## src/rtl/stack_seq_pkg.sv

```systemverilog
`default_nettype none
// ============================================================================
// Module   : stack_seq_pkg
// Purpose  : Stack op codes, FSM state encoding and SP update commands shared
//            by the stack access sequencer and its stack-pointer unit.
// Revision : 1.0 - initial release
// ============================================================================
package stack_seq_pkg;

  // SFR address of the stack pointer (direct MOV target that raises sp_wr)
  localparam logic [7:0] SFR_SP = 8'h81;

  // Stack request codes; 0, 6 and 7 are not stack operations
  localparam logic [2:0] STK_PUSH = 3'd1;
  localparam logic [2:0] STK_POP  = 3'd2;
  localparam logic [2:0] STK_CALL = 3'd3;
  localparam logic [2:0] STK_RET  = 3'd4;
  localparam logic [2:0] STK_RETI = 3'd5;

  typedef enum logic [3:0] {
    ST_IDLE    = 4'd0,
    ST_PUSH_WR = 4'd1,
    ST_POP_RD  = 4'd2,
    ST_POP_CAP = 4'd3,
    ST_CALL_LO = 4'd4,
    ST_CALL_HI = 4'd5,
    ST_RET_HI  = 4'd6,
    ST_RET_LO  = 4'd7,
    ST_RET_CAP = 4'd8
  } stk_state_t;

  // Stack-pointer update command issued by the sequencer each cycle
  typedef enum logic [2:0] {
    SP_HOLD = 3'd0,
    SP_LOAD = 3'd1,
    SP_INC1 = 3'd2,
    SP_INC2 = 3'd3,
    SP_DEC1 = 3'd4,
    SP_DEC2 = 3'd5
  } sp_op_t;

  function automatic logic is_stk_op(input logic [2:0] code);
    return (code == STK_PUSH) || (code == STK_POP) || (code == STK_CALL) ||
           (code == STK_RET)  || (code == STK_RETI);
  endfunction

endpackage
`default_nettype wire

```

## src/rtl/stack_seq_if.sv

```systemverilog
`default_nettype none
// ============================================================================
// Module   : stack_seq_if
// Purpose  : Request, RAM-port and status bundle of the stack sequencer.
//            master = decoder/interrupt/RAM side, slave = the sequencer.
// Revision : 1.0 - initial release
// ============================================================================
interface stack_seq_if;
  import stack_seq_pkg::*;

  logic        op_valid;
  logic [2:0]  op_code;
  logic [7:0]  push_data;
  logic [15:0] ret_pc;
  logic        sp_wr;
  logic [7:0]  sp_wdata;
  logic        op_ready;
  logic [7:0]  ram_addr;
  logic        ram_we;
  logic [7:0]  ram_wdata;
  logic        ram_re;
  logic [7:0]  ram_rdata;
  logic        pop_valid;
  logic [7:0]  pop_data;
  logic        pc_load;
  logic [15:0] pc_out;
  logic        reti_done;
  logic        ovf;
  logic        uf;
  logic [7:0]  sp_out;

  modport master (
    output op_valid, op_code, push_data, ret_pc, sp_wr, sp_wdata, ram_rdata,
    input  op_ready, ram_addr, ram_we, ram_wdata, ram_re, pop_valid, pop_data,
           pc_load, pc_out, reti_done, ovf, uf, sp_out
  );

  modport slave (
    input  op_valid, op_code, push_data, ret_pc, sp_wr, sp_wdata, ram_rdata,
    output op_ready, ram_addr, ram_we, ram_wdata, ram_re, pop_valid, pop_data,
           pc_load, pc_out, reti_done, ovf, uf, sp_out
  );

endinterface
`default_nettype wire

```

## src/rtl/stack_seq_ptr_unit.sv

```systemverilog
`default_nettype none
// ============================================================================
// Module   : stack_ptr_unit
// Purpose  : SP register with load / +1 / +2 / -1 / -2 updates, increment
//            wrap detection and floor (underflow) flags.
// Revision : 1.0 - initial release
// ============================================================================
module stack_ptr_unit
  import stack_seq_pkg::*;
#(
  parameter logic [7:0] RST_SP = 8'h07
) (
  input  logic       clock,
  input  logic       reset,
  input  sp_op_t     op,
  input  logic [7:0] load_val,
  output logic [7:0] sp,
  output logic [7:0] sp_inc1,
  output logic [7:0] sp_inc2,
  output logic [7:0] sp_dec1,
  output logic       ovf,
  output logic       at_floor,
  output logic       near_floor
);

  logic [7:0] r_sp;
  logic [8:0] w_inc1;
  logic [8:0] w_inc2;
  logic [8:0] w_floor1;

  assign w_inc1   = {1'b0, r_sp} + 9'd1;
  assign w_inc2   = {1'b0, r_sp} + 9'd2;
  assign w_floor1 = {1'b0, RST_SP} + 9'd1;

  assign sp      = r_sp;
  assign sp_inc1 = w_inc1[7:0];
  assign sp_inc2 = w_inc2[7:0];
  assign sp_dec1 = r_sp - 8'd1;

  // A pop step at or below the reset SP must not decrement
  assign at_floor   = (r_sp <= RST_SP);
  // A two-byte pop from here can only take one decrement
  assign near_floor = ({1'b0, r_sp} <= w_floor1);
  // Carry out of the increment actually being applied this cycle
  assign ovf = ((op == SP_INC1) && w_inc1[8]) || ((op == SP_INC2) && w_inc2[8]);

  // SP register update, modulo 256
  always_ff @(posedge clock or negedge reset) begin
    if (!reset) begin
      r_sp <= RST_SP;
    end else begin
      case (op)
        SP_LOAD: r_sp <= load_val;
        SP_INC1: r_sp <= w_inc1[7:0];
        SP_INC2: r_sp <= w_inc2[7:0];
        SP_DEC1: r_sp <= r_sp - 8'd1;
        SP_DEC2: r_sp <= r_sp - 8'd2;
        default: r_sp <= r_sp;
      endcase
    end
  end

endmodule
`default_nettype wire

```

## src/rtl/stack_seq.sv

```systemverilog
`default_nettype none
// ============================================================================
// Module   : stack_seq
// Purpose  : 8051 stack access sequencer. Turns PUSH/POP/CALL/RET/RETI into
//            ordered internal-RAM cycles at SP addresses and owns SP.
// Revision : 1.0 - initial release
// ============================================================================
module stack_seq
  import stack_seq_pkg::*;
#(
  parameter logic [7:0] RST_SP = 8'h07
) (
  input logic        clock,
  input logic        reset,
  stack_seq_if.slave bus
);

  stk_state_t  r_state;
  stk_state_t  w_next;
  sp_op_t      w_sp_op;
  logic [7:0]  w_sp, w_sp_inc1, w_sp_inc2, w_sp_dec1;
  logic        w_ovf, w_at_floor, w_near_floor;
  logic [7:0]  r_push_data;
  logic [15:0] r_ret_pc;
  logic [7:0]  r_hi;
  logic        r_is_reti;
  logic        w_ready, w_accept;
  logic [7:0]  w_ram_addr, w_ram_wdata, w_pop_data;
  logic        w_ram_we, w_ram_re, w_pop_valid, w_pc_load, w_reti_done, w_uf;
  logic [15:0] w_pc_out;

  stack_ptr_unit #(.RST_SP(RST_SP)) u_sp (
    .clock      (clock),
    .reset      (reset),
    .op         (w_sp_op),
    .load_val   (bus.sp_wdata),
    .sp         (w_sp),
    .sp_inc1    (w_sp_inc1),
    .sp_inc2    (w_sp_inc2),
    .sp_dec1    (w_sp_dec1),
    .ovf        (w_ovf),
    .at_floor   (w_at_floor),
    .near_floor (w_near_floor)
  );

  // State register, operand capture at accept, RET high-byte holding register
  always_ff @(posedge clock or negedge reset) begin
    if (!reset) begin
      r_state     <= ST_IDLE;
      r_push_data <= 8'h00;
      r_ret_pc    <= 16'h0000;
      r_is_reti   <= 1'b0;
      r_hi        <= 8'h00;
    end else begin
      r_state <= w_next;
      if (w_accept) begin
        r_push_data <= bus.push_data;
        r_ret_pc    <= bus.ret_pc;
        r_is_reti   <= (bus.op_code == STK_RETI);
      end
      if (r_state == ST_RET_LO) r_hi <= bus.ram_rdata;
    end
  end

  // Next state and output decode; RAM-side outputs use registered state/SP only
  always_comb begin
    w_next      = r_state;
    w_sp_op     = SP_HOLD;
    w_ready     = 1'b0;
    w_accept    = 1'b0;
    w_ram_addr  = 8'h00;
    w_ram_we    = 1'b0;
    w_ram_wdata = 8'h00;
    w_ram_re    = 1'b0;
    w_pop_valid = 1'b0;
    w_pop_data  = 8'h00;
    w_pc_load   = 1'b0;
    w_pc_out    = 16'h0000;
    w_reti_done = 1'b0;
    w_uf        = 1'b0;
    case (r_state)
      ST_IDLE: begin
        w_ready = !bus.sp_wr;
        if (bus.sp_wr) begin
          w_sp_op = SP_LOAD;
        end else if (bus.op_valid && is_stk_op(bus.op_code)) begin
          w_accept = 1'b1;
          case (bus.op_code)
            STK_PUSH: w_next = ST_PUSH_WR;
            STK_POP:  w_next = ST_POP_RD;
            STK_CALL: w_next = ST_CALL_LO;
            default:  w_next = ST_RET_HI;
          endcase
        end
      end
      ST_PUSH_WR: begin
        w_ram_we    = 1'b1;
        w_ram_addr  = w_sp_inc1;
        w_ram_wdata = r_push_data;
        w_sp_op     = SP_INC1;
        w_next      = ST_IDLE;
      end
      ST_POP_RD: begin
        w_ram_re   = 1'b1;
        w_ram_addr = w_sp;
        w_next     = ST_POP_CAP;
      end
      ST_POP_CAP: begin
        w_pop_valid = 1'b1;
        w_pop_data  = bus.ram_rdata;
        if (w_at_floor) w_uf = 1'b1;
        else            w_sp_op = SP_DEC1;
        w_next = ST_IDLE;
      end
      ST_CALL_LO: begin
        w_ram_we    = 1'b1;
        w_ram_addr  = w_sp_inc1;
        w_ram_wdata = r_ret_pc[7:0];
        w_next      = ST_CALL_HI;
      end
      ST_CALL_HI: begin
        w_ram_we    = 1'b1;
        w_ram_addr  = w_sp_inc2;
        w_ram_wdata = r_ret_pc[15:8];
        w_sp_op     = SP_INC2;
        w_next      = ST_IDLE;
      end
      ST_RET_HI: begin
        w_ram_re   = 1'b1;
        w_ram_addr = w_sp;
        w_next     = ST_RET_LO;
      end
      ST_RET_LO: begin
        w_ram_re   = 1'b1;
        w_ram_addr = w_sp_dec1;
        w_next     = ST_RET_CAP;
      end
      ST_RET_CAP: begin
        w_pc_load   = 1'b1;
        w_pc_out    = {r_hi, bus.ram_rdata};
        w_reti_done = r_is_reti;
        // Each of the two pop steps decrements only while above the floor
        if (w_at_floor) begin
          w_uf = 1'b1;
        end else if (w_near_floor) begin
          w_uf    = 1'b1;
          w_sp_op = SP_DEC1;
        end else begin
          w_sp_op = SP_DEC2;
        end
        w_next = ST_IDLE;
      end
      default: w_next = ST_IDLE;
    endcase
  end

  assign bus.op_ready  = w_ready;
  assign bus.ram_addr  = w_ram_addr;
  assign bus.ram_we    = w_ram_we;
  assign bus.ram_wdata = w_ram_wdata;
  assign bus.ram_re    = w_ram_re;
  assign bus.pop_valid = w_pop_valid;
  assign bus.pop_data  = w_pop_data;
  assign bus.pc_load   = w_pc_load;
  assign bus.pc_out    = w_pc_out;
  assign bus.reti_done = w_reti_done;
  assign bus.ovf       = w_ovf;
  assign bus.uf        = w_uf;
  assign bus.sp_out    = w_sp;

endmodule
`default_nettype wire

```

## src/flat_wrapper.sv

```systemverilog
// flat-port wrapper written by rule: the top's interface ports become plain ports
module stack_seq_flat import stack_seq_pkg::*;
#(
  parameter logic [7:0] RST_SP = 8'h07
)
  (clock, reset, bus_op_valid, bus_op_code, bus_push_data, bus_ret_pc, bus_sp_wr, bus_sp_wdata, bus_ram_rdata, bus_op_ready, bus_ram_addr, bus_ram_we, bus_ram_wdata, bus_ram_re, bus_pop_valid, bus_pop_data, bus_pc_load, bus_pc_out, bus_reti_done, bus_ovf, bus_uf, bus_sp_out);
  stack_seq_if bus_i ();
  input logic clock;
  input logic reset;
  input wire logic [$bits(bus_i.op_valid)-1:0] bus_op_valid;
  input wire logic [$bits(bus_i.op_code)-1:0] bus_op_code;
  input wire logic [$bits(bus_i.push_data)-1:0] bus_push_data;
  input wire logic [$bits(bus_i.ret_pc)-1:0] bus_ret_pc;
  input wire logic [$bits(bus_i.sp_wr)-1:0] bus_sp_wr;
  input wire logic [$bits(bus_i.sp_wdata)-1:0] bus_sp_wdata;
  input wire logic [$bits(bus_i.ram_rdata)-1:0] bus_ram_rdata;
  output wire logic [$bits(bus_i.op_ready)-1:0] bus_op_ready;
  output wire logic [$bits(bus_i.ram_addr)-1:0] bus_ram_addr;
  output wire logic [$bits(bus_i.ram_we)-1:0] bus_ram_we;
  output wire logic [$bits(bus_i.ram_wdata)-1:0] bus_ram_wdata;
  output wire logic [$bits(bus_i.ram_re)-1:0] bus_ram_re;
  output wire logic [$bits(bus_i.pop_valid)-1:0] bus_pop_valid;
  output wire logic [$bits(bus_i.pop_data)-1:0] bus_pop_data;
  output wire logic [$bits(bus_i.pc_load)-1:0] bus_pc_load;
  output wire logic [$bits(bus_i.pc_out)-1:0] bus_pc_out;
  output wire logic [$bits(bus_i.reti_done)-1:0] bus_reti_done;
  output wire logic [$bits(bus_i.ovf)-1:0] bus_ovf;
  output wire logic [$bits(bus_i.uf)-1:0] bus_uf;
  output wire logic [$bits(bus_i.sp_out)-1:0] bus_sp_out;
  assign bus_i.op_valid = bus_op_valid;
  assign bus_i.op_code = bus_op_code;
  assign bus_i.push_data = bus_push_data;
  assign bus_i.ret_pc = bus_ret_pc;
  assign bus_i.sp_wr = bus_sp_wr;
  assign bus_i.sp_wdata = bus_sp_wdata;
  assign bus_i.ram_rdata = bus_ram_rdata;
  assign bus_op_ready = bus_i.op_ready;
  assign bus_ram_addr = bus_i.ram_addr;
  assign bus_ram_we = bus_i.ram_we;
  assign bus_ram_wdata = bus_i.ram_wdata;
  assign bus_ram_re = bus_i.ram_re;
  assign bus_pop_valid = bus_i.pop_valid;
  assign bus_pop_data = bus_i.pop_data;
  assign bus_pc_load = bus_i.pc_load;
  assign bus_pc_out = bus_i.pc_out;
  assign bus_reti_done = bus_i.reti_done;
  assign bus_ovf = bus_i.ovf;
  assign bus_uf = bus_i.uf;
  assign bus_sp_out = bus_i.sp_out;
  stack_seq #(.RST_SP(RST_SP)) u_core (.clock(clock), .reset(reset), .bus(bus_i));
endmodule
```

## config.mk

```make
export PLATFORM = asap7
export DESIGN_NAME = stack_seq_flat
export DESIGN_NICKNAME = d
export VERILOG_FILES = /design/src/rtl/stack_seq_pkg.sv /design/src/rtl/stack_seq_if.sv /design/src/rtl/stack_seq_ptr_unit.sv /design/src/rtl/stack_seq.sv /design/src/flat_wrapper.sv
export SDC_FILE = /design/constraint.sdc
export NUM_CORES = 1
export LEC_CHECK = 0
export BUFFER_PORTS_ARGS = -buffer_cell BUFx2_ASAP7_75t_R
export CAP_MARGIN = 0
export CORE_ASPECT_RATIO = 0.8
export CORE_MARGIN = 2
export CORE_UTILIZATION = 55
export CORNER = BC
export CTS_CLUSTER_DIAMETER = 15
export DETAILED_ROUTE_END_ITERATION = 7
export PLACE_DENSITY = 0.81
export SLEW_MARGIN = 20
export SYNTH_ARGS = -nofsm -noshare
export SYNTH_HDL_FRONTEND = slang
export SYNTH_SLANG_ARGS = --single-unit
```

## constraint.sdc

```tcl
# times in ps, capacitances in fF
create_clock -name clock -period 270 [get_ports clock]
set_input_delay 27 -clock clock [delete_from_list [all_inputs] [get_ports clock]]
set_output_delay 27 -clock clock [all_outputs]
set_load 0.5 [all_outputs]
```

* After elaboration in Yosys (flattened, before gate mapping) *
Index checks and enable logic that the tools add are counted.

operators by class
  eq/ne operators = 20
  multiplexer cells = 27
  add/sub/neg operators = 4
  order comparisons = 2
  reduce and logical (&&, ||, !) cells = 16

operators by type and width
  kind                                                            count
  one-hot mux 8 bit (5 select lines)                              1
  one-hot mux 8 bit (4 select lines)                              1
  one-hot mux 8 bit (3 select lines)                              1
  one-hot mux 4 bit (5 select lines)                              1
  equality test 4 x 3 -> 1 bit, second input constant             4
  two-way mux 16 bit                                              1
  one-hot mux 3 bit (5 select lines)                              1
  two-way mux 1 bit                                               14
  equality test 3 x 2 -> 1 bit, second input constant             4
  equality test 3 bit, second input constant                      4
  adder 8 x 1 -> 9 bit, second input constant                     1
  adder 8 x 2 -> 9 bit, second input constant                     1
  one-hot mux 3 bit (3 select lines)                              1
  equality test 4 x 2 -> 1 bit, second input constant             2
  less-or-equal comparator 8 x 3 -> 1 bit, second input constant  1
  less-or-equal comparator 8 x 4 -> 1 bit, second input constant  1
  two-way mux 4 bit                                               2
  two-way mux 8 bit                                               1
  subtractor 8 x 1 -> 8 bit, second input constant                1
  subtractor 8 x 2 -> 8 bit, second input constant                1
  equality test 3 x 1 -> 1 bit, second input constant             2
  two-way mux 3 bit                                               2
  OR reduction 3 bit                                              2
  logical OR 1 bit                                                5
  11 further kinds                                                14

word-level totals
  output and inout port bits = 56
  register bits = 45

* Depth between registers and ports, before layout *
  depth in word-level cells = 9
  mapped depth = 9
  mapped depth without buffers = 7

* By module *
From an unflattened synthesis, not the netlist that was laid out.

second synthesis, totals
  cells, all modules = 398
  area total of the unflattened synthesis = 51.220 um^2

by module, submodules not included
  module          cells each  times used  area an instance (um^2)
  stack_seq       239         1           33.009
  stack_ptr_unit  159         1           18.210

* Worst setup path after synthesis *
Ideal clock, no wire load.

  path type = register -> register
  start point = register u_core.r_state[3]
  end point = register u_core.u_sp.r_sp[6] (netlist: u_core.u_sp.sp[6])
  path buffers = 1
  cell stages (with the launch flop) = 8
  path slack = 55.7 ps
  data required time = 254.6 ps
  arrival time = 198.9 ps
  path through = DFFASRHQNx1 -> BUFx2 -> INVx1 -> OR4x1 -> OR2x2 -> OA211x2 -> OA222x2 -> AOI22x1

between the ends
  word-level cells in the longest chain between the ends = 4
  elaborated cells between the ends (all ways) = 13

RTL lines
  element                                                                          RTL line                  RTL
  start: declaration                                                               stack_seq.sv:18           stk_state_t r_state;
  start signal: assignment                                                         stack_seq.sv:55           r_state <= w_next;
  equality test 4 bit (tied with other cells)                                      stack_seq.sv:81           case (r_state)
  one-hot mux 3 bit (5 select lines) (*)                                           stack_seq.sv:81
  equality test 3 bit (tied with other cells)                                      stack_seq_ptr_unit.sv:52  case (op)
  one-hot mux 8 bit (5 select lines) / nonzero test 5 bit (equally long branches)  --
  end signal: assignment                                                           stack_seq_ptr_unit.sv:53  SP_LOAD: r_sp <= load_val;
  end signal: assignment                                                           stack_seq_ptr_unit.sv:54  SP_INC1: r_sp <= w_inc1[7:0];
  end signal: assignment                                                           stack_seq_ptr_unit.sv:55  SP_INC2: r_sp <= w_inc2[7:0];
  end: declaration                                                                 stack_seq_ptr_unit.sv:26  logic [7:0] r_sp;

Mark *: on every way between the ends. The rest lies on a longest branch, timed or not.
A chain may end at the register's enable or synchronous reset.

* Worst setup path in the final report *
  start point = register u_core.r_state[1]
  end point = output port bus_ram_addr[6]

between the ends
  word-level cells in the longest chain between the ends = 3
  elaborated cells between the ends (all ways) = 9

RTL lines
  element                                               RTL line            RTL
  equality test 4 x 1 -> 1 bit (tied with other cells)  stack_seq.sv:81
  OR reduction 2 bit (no source line)                   --
  one-hot mux 8 bit (4 select lines) (*)                stack_seq.sv:81
  end: declaration                                      flat_wrapper.sv:18  output wire logic [$bits(bus_i.ram_addr)-1:0] bus_ram_addr;

Marked as above.

==> impl_metrics.yaml <==
worst_setup_path:
  cp_slowest_cell: "DFFASRHQNx1"
  end_kind: "output port"
  critPathArrivalTime_ps: 245
  worstReg2RegStart: "u_core.r_state[3]"
  startpoint: "u_core.r_state[1]"
  start_kind: "register"
  cp_max_fo: 11
  crit_type: "reg2out"
  cp_cell_sequence: "BUFx6f > INVx2 > OR4x2 > OR2x2 > OA211x2 > INVx1 > AO22x1 > BUFx3"
  slowest_delay_ps: 50
  cp.required_ps: 243
die:
  core_area_um2: 89.0
  die_h_um: 12.6
  initial_core_util_pct: 57.0
  row_count: 31
  io_pins: 103
  die_w_um: 14.7
  dieArea_um2: 186
yosys:
  yosys_warnings: 1
  ys_top_cells_by_count: "NOR2x1, AO21x1, DFFASRHQNx1, INVx1, NAND2x1"
  netlist_area_um2: 50.7
  netlist_top_cells_area: "DFFASRHQNx1, NOR2x1, AO21x1"
  synth_seq_cells: 45
  synth_cells: 404
  yosysTopAreaCellShare_pct: 33.6
  ys_async_sr_fraction_pct: 100
  synth_most_common_cell: "NOR2x1"
  synth_ff_type: "DFFASRHQNx1"
  ys_types: 34
  syn_area_per_cell_um2: 0.126
  yosysTopAreaCell: "DFFASRHQNx1"
  yosysSeqAreaShare_pct: 33.6
clock_network:
  clock_latency_ps: 44
  cts_tree: "built"
  cts-root-buf: "BUFx4"
  cts-htree-levels: 2
  clkTransAtPathRegs_ps: 23
  clockBufferDepth: 2
  clock-sinks: 45
  cts_buffers: 5
timing:
  whs_ps: -0.805
  slew_viol_final: 0
  setup_viol: 1
  max_freq_mhz: 3670
  period_share_pct: 101
  setup_ws_ps: -2.32
  rsz0062_at_grt: "true"
  hold_viol: 1
  fin_worst_skew_ps: 3.10
  finalCriticalPeriod_ps: 272
  max_slew_margin_pct: 77.8
  worst_pin_slew_ps: 70.9
drt:
  drt-initial-drc-count: 187
  antenna_left: 0
  drc_errors: 0
  firstDrtPassIters: 4
  wl_um: 1410
  vias: 4692
  vias_per_cell: 7.11
  wire_per_inst_um: 2.14
placed_design:
  postPlaceCellArea_um2: 61.5
  dp_hpwl_um: 1060
  place_congestion: 0.613
  portBuffers: 102
  place_inst: 604
grt:
  grtUsageTotal_pct: 8.82
  grt_max_degree: 30
  grt_pass1_vias: 4205
  grt_pass1_wl_um: 2190
  overflow: 0
pwr:
  power_mw: 2.14
  peakVddDrop_v: 0.00990
  p_per_area_mw_per_mm2: 32000
  static-leakage-power_nw: 38.2
layout:
  final_cells: 660
  layout-drive-gt1-share_pct: 45.8
  fillers: 440
  area_growth_pct: 32.1
  nNetsFinal: 644
  n_antenna_cell: 0
  final_area_um2: 67.0
flow_run:
  maxCapViolCount: 0
hold_path:
  hp-class: "in2async"
outcome:
  violations: "hold timing, setup timing"
  outcome: "finished with violations"
==> flip-flops by register name, indices dropped and copies added, names as in the netlist <==
register,count
u_core.r_is_reti,1
u_core.r_state,4
u_core.r_push_data,8
u_core.r_ret_pc,16
u_core.u_sp.sp,8
u_core.r_hi,8
==> through the flow <==
| step | worst slack (ps) | TNS [ps] | util, % |
|---|---|---|---|
| CTS | -1.54 | -1.54 | 73.9 |
| finish | -2.32 | -2.32 | 75.3 |
| floorplan | 55.7 | 0 | - |
| global route | -7.27 | -18.2 | 75.3 |
| global placement | 24.0 | 0 | 69.1 |
| detailed placement | 18.3 | 0 | 69.1 |
==> layer usage <==
layer	up-vias	track usage, %	wire length, um
M6	0	0	0
M5	0	2.03	47
M7	-	0	0
M4	50	3.73	224
M3	445	16.0	632
M1	1749	-	-
M2	2448	21.5	506
==> layout by cell type, fill, tap and decap left out, types with 2 or more instances in the layout <==
| cell | netlist | layout |
|---|---|---|
| BUFx2 | 26 | 134 |
| NOR2x1 | 52 | 51 |
| AO21x1 | 51 | 51 |
| DFFASRHQNx1 | 45 | 45 |
| TIEHIx1 | 1 | 45 |
| BUFx3 | 3 | 30 |
| INVx1 | 32 | 29 |
| NAND2x1 | 27 | 27 |
| AND2x2 | 26 | 26 |
| AO32x1 | 16 | 16 |
| OA21x2 | 15 | 15 |
| AND3x1 | 14 | 13 |
| XNOR2x2 | 13 | 13 |
| OR3x1 | 14 | 12 |
| OA211x2 | 10 | 10 |
| BUFx6f | 2 | 8 |
| OR2x2 | 8 | 7 |
| AND4x1 | 9 | 6 |
| INVx2 | 2 | 5 |
| AO221x1 | 5 | 5 |
| BUFx4 | 0 | 5 |
| OR4x1 | 5 | 4 |
| AOI22x1 | 4 | 4 |
| AOI21x1 | 4 | 4 |
| AND4x2 | 0 | 3 |
| AO22x1 | 3 | 3 |
| OAI22x1 | 3 | 3 |
| OAI21x1 | 3 | 3 |
| OA222x2 | 3 | 3 |
| OR3x2 | 0 | 2 |
| NOR2x2 | 1 | 2 |
| AOI211x1 | 2 | 2 |
==> area by class of cell <==
cell class / count / area [um2] / area share [%]
well taps: 62 / 1.81 / 2.70
clock inverters: 3 / 0.510 / 0.762
inverters: 34 / 1.56 / 2.33
repair buffers: 173 / 13.7 / 20.4
clock buffers: 5 / 0.510 / 0.762
flip-flops and latches: 45 / 17.1 / 25.5
tie cells: 45 / 1.97 / 2.94
multi-input cells: 293 / 29.9 / 44.6
==> path summary, 6_finish.rpt <==
path,end,slack (ps),cells after the start
worst max-delay path,bus_ram_addr[6],-2,8
worst min-delay path,u_core.u_sp.sp[4],-0.8,2
worst max register to register,u_core.u_sp.sp[5],20,8
worst min register to register,u_core.r_is_reti,44,1
max in group asynchronous,u_core.r_ret_pc[10],203,3
min in group clock,u_core.r_ret_pc[2],4,3
==> worst max-delay path, delay by kind of cell (launching register included) <==
kind	cells	cell delay, ps
compound gates	2	43
buf+inv	4	50
flops	1	50
simple gates	2	55
==> timing repair <==
| action | 4_1_cts | 5_1_grt |
|---|---|---|
| hold endpoints to repair | 50 | 0 |
| hold buffers | 34 | 0 |
| setup endpoints to repair | 16 | 7 |
| pin swaps | 2 | 8 |
| resized for setup | 12 | 12 |
| setup buffers | 6 | 8 |
==> power by group <==
part	internal [mW]	switching [mW]
clock network	0.0539	0.0952
logic	0.773	0.683
registers	0.423	0.114
==> cells by family (layout without fill, tap and decap cells) <==
group,count (synthesis),in the layout,share of synthesized area (%)
AND/OR/NAND/NOR,157,157,27.7
AO/OA/AOI/OAI,123,123,26.7
XOR/XNOR,13,13,4.11
buffers and inverters,65,215,7.82
flip-flops,45,45,33.6
other,1,45,0.0862
No activity file was read; power rests on OpenSTA's default activity.
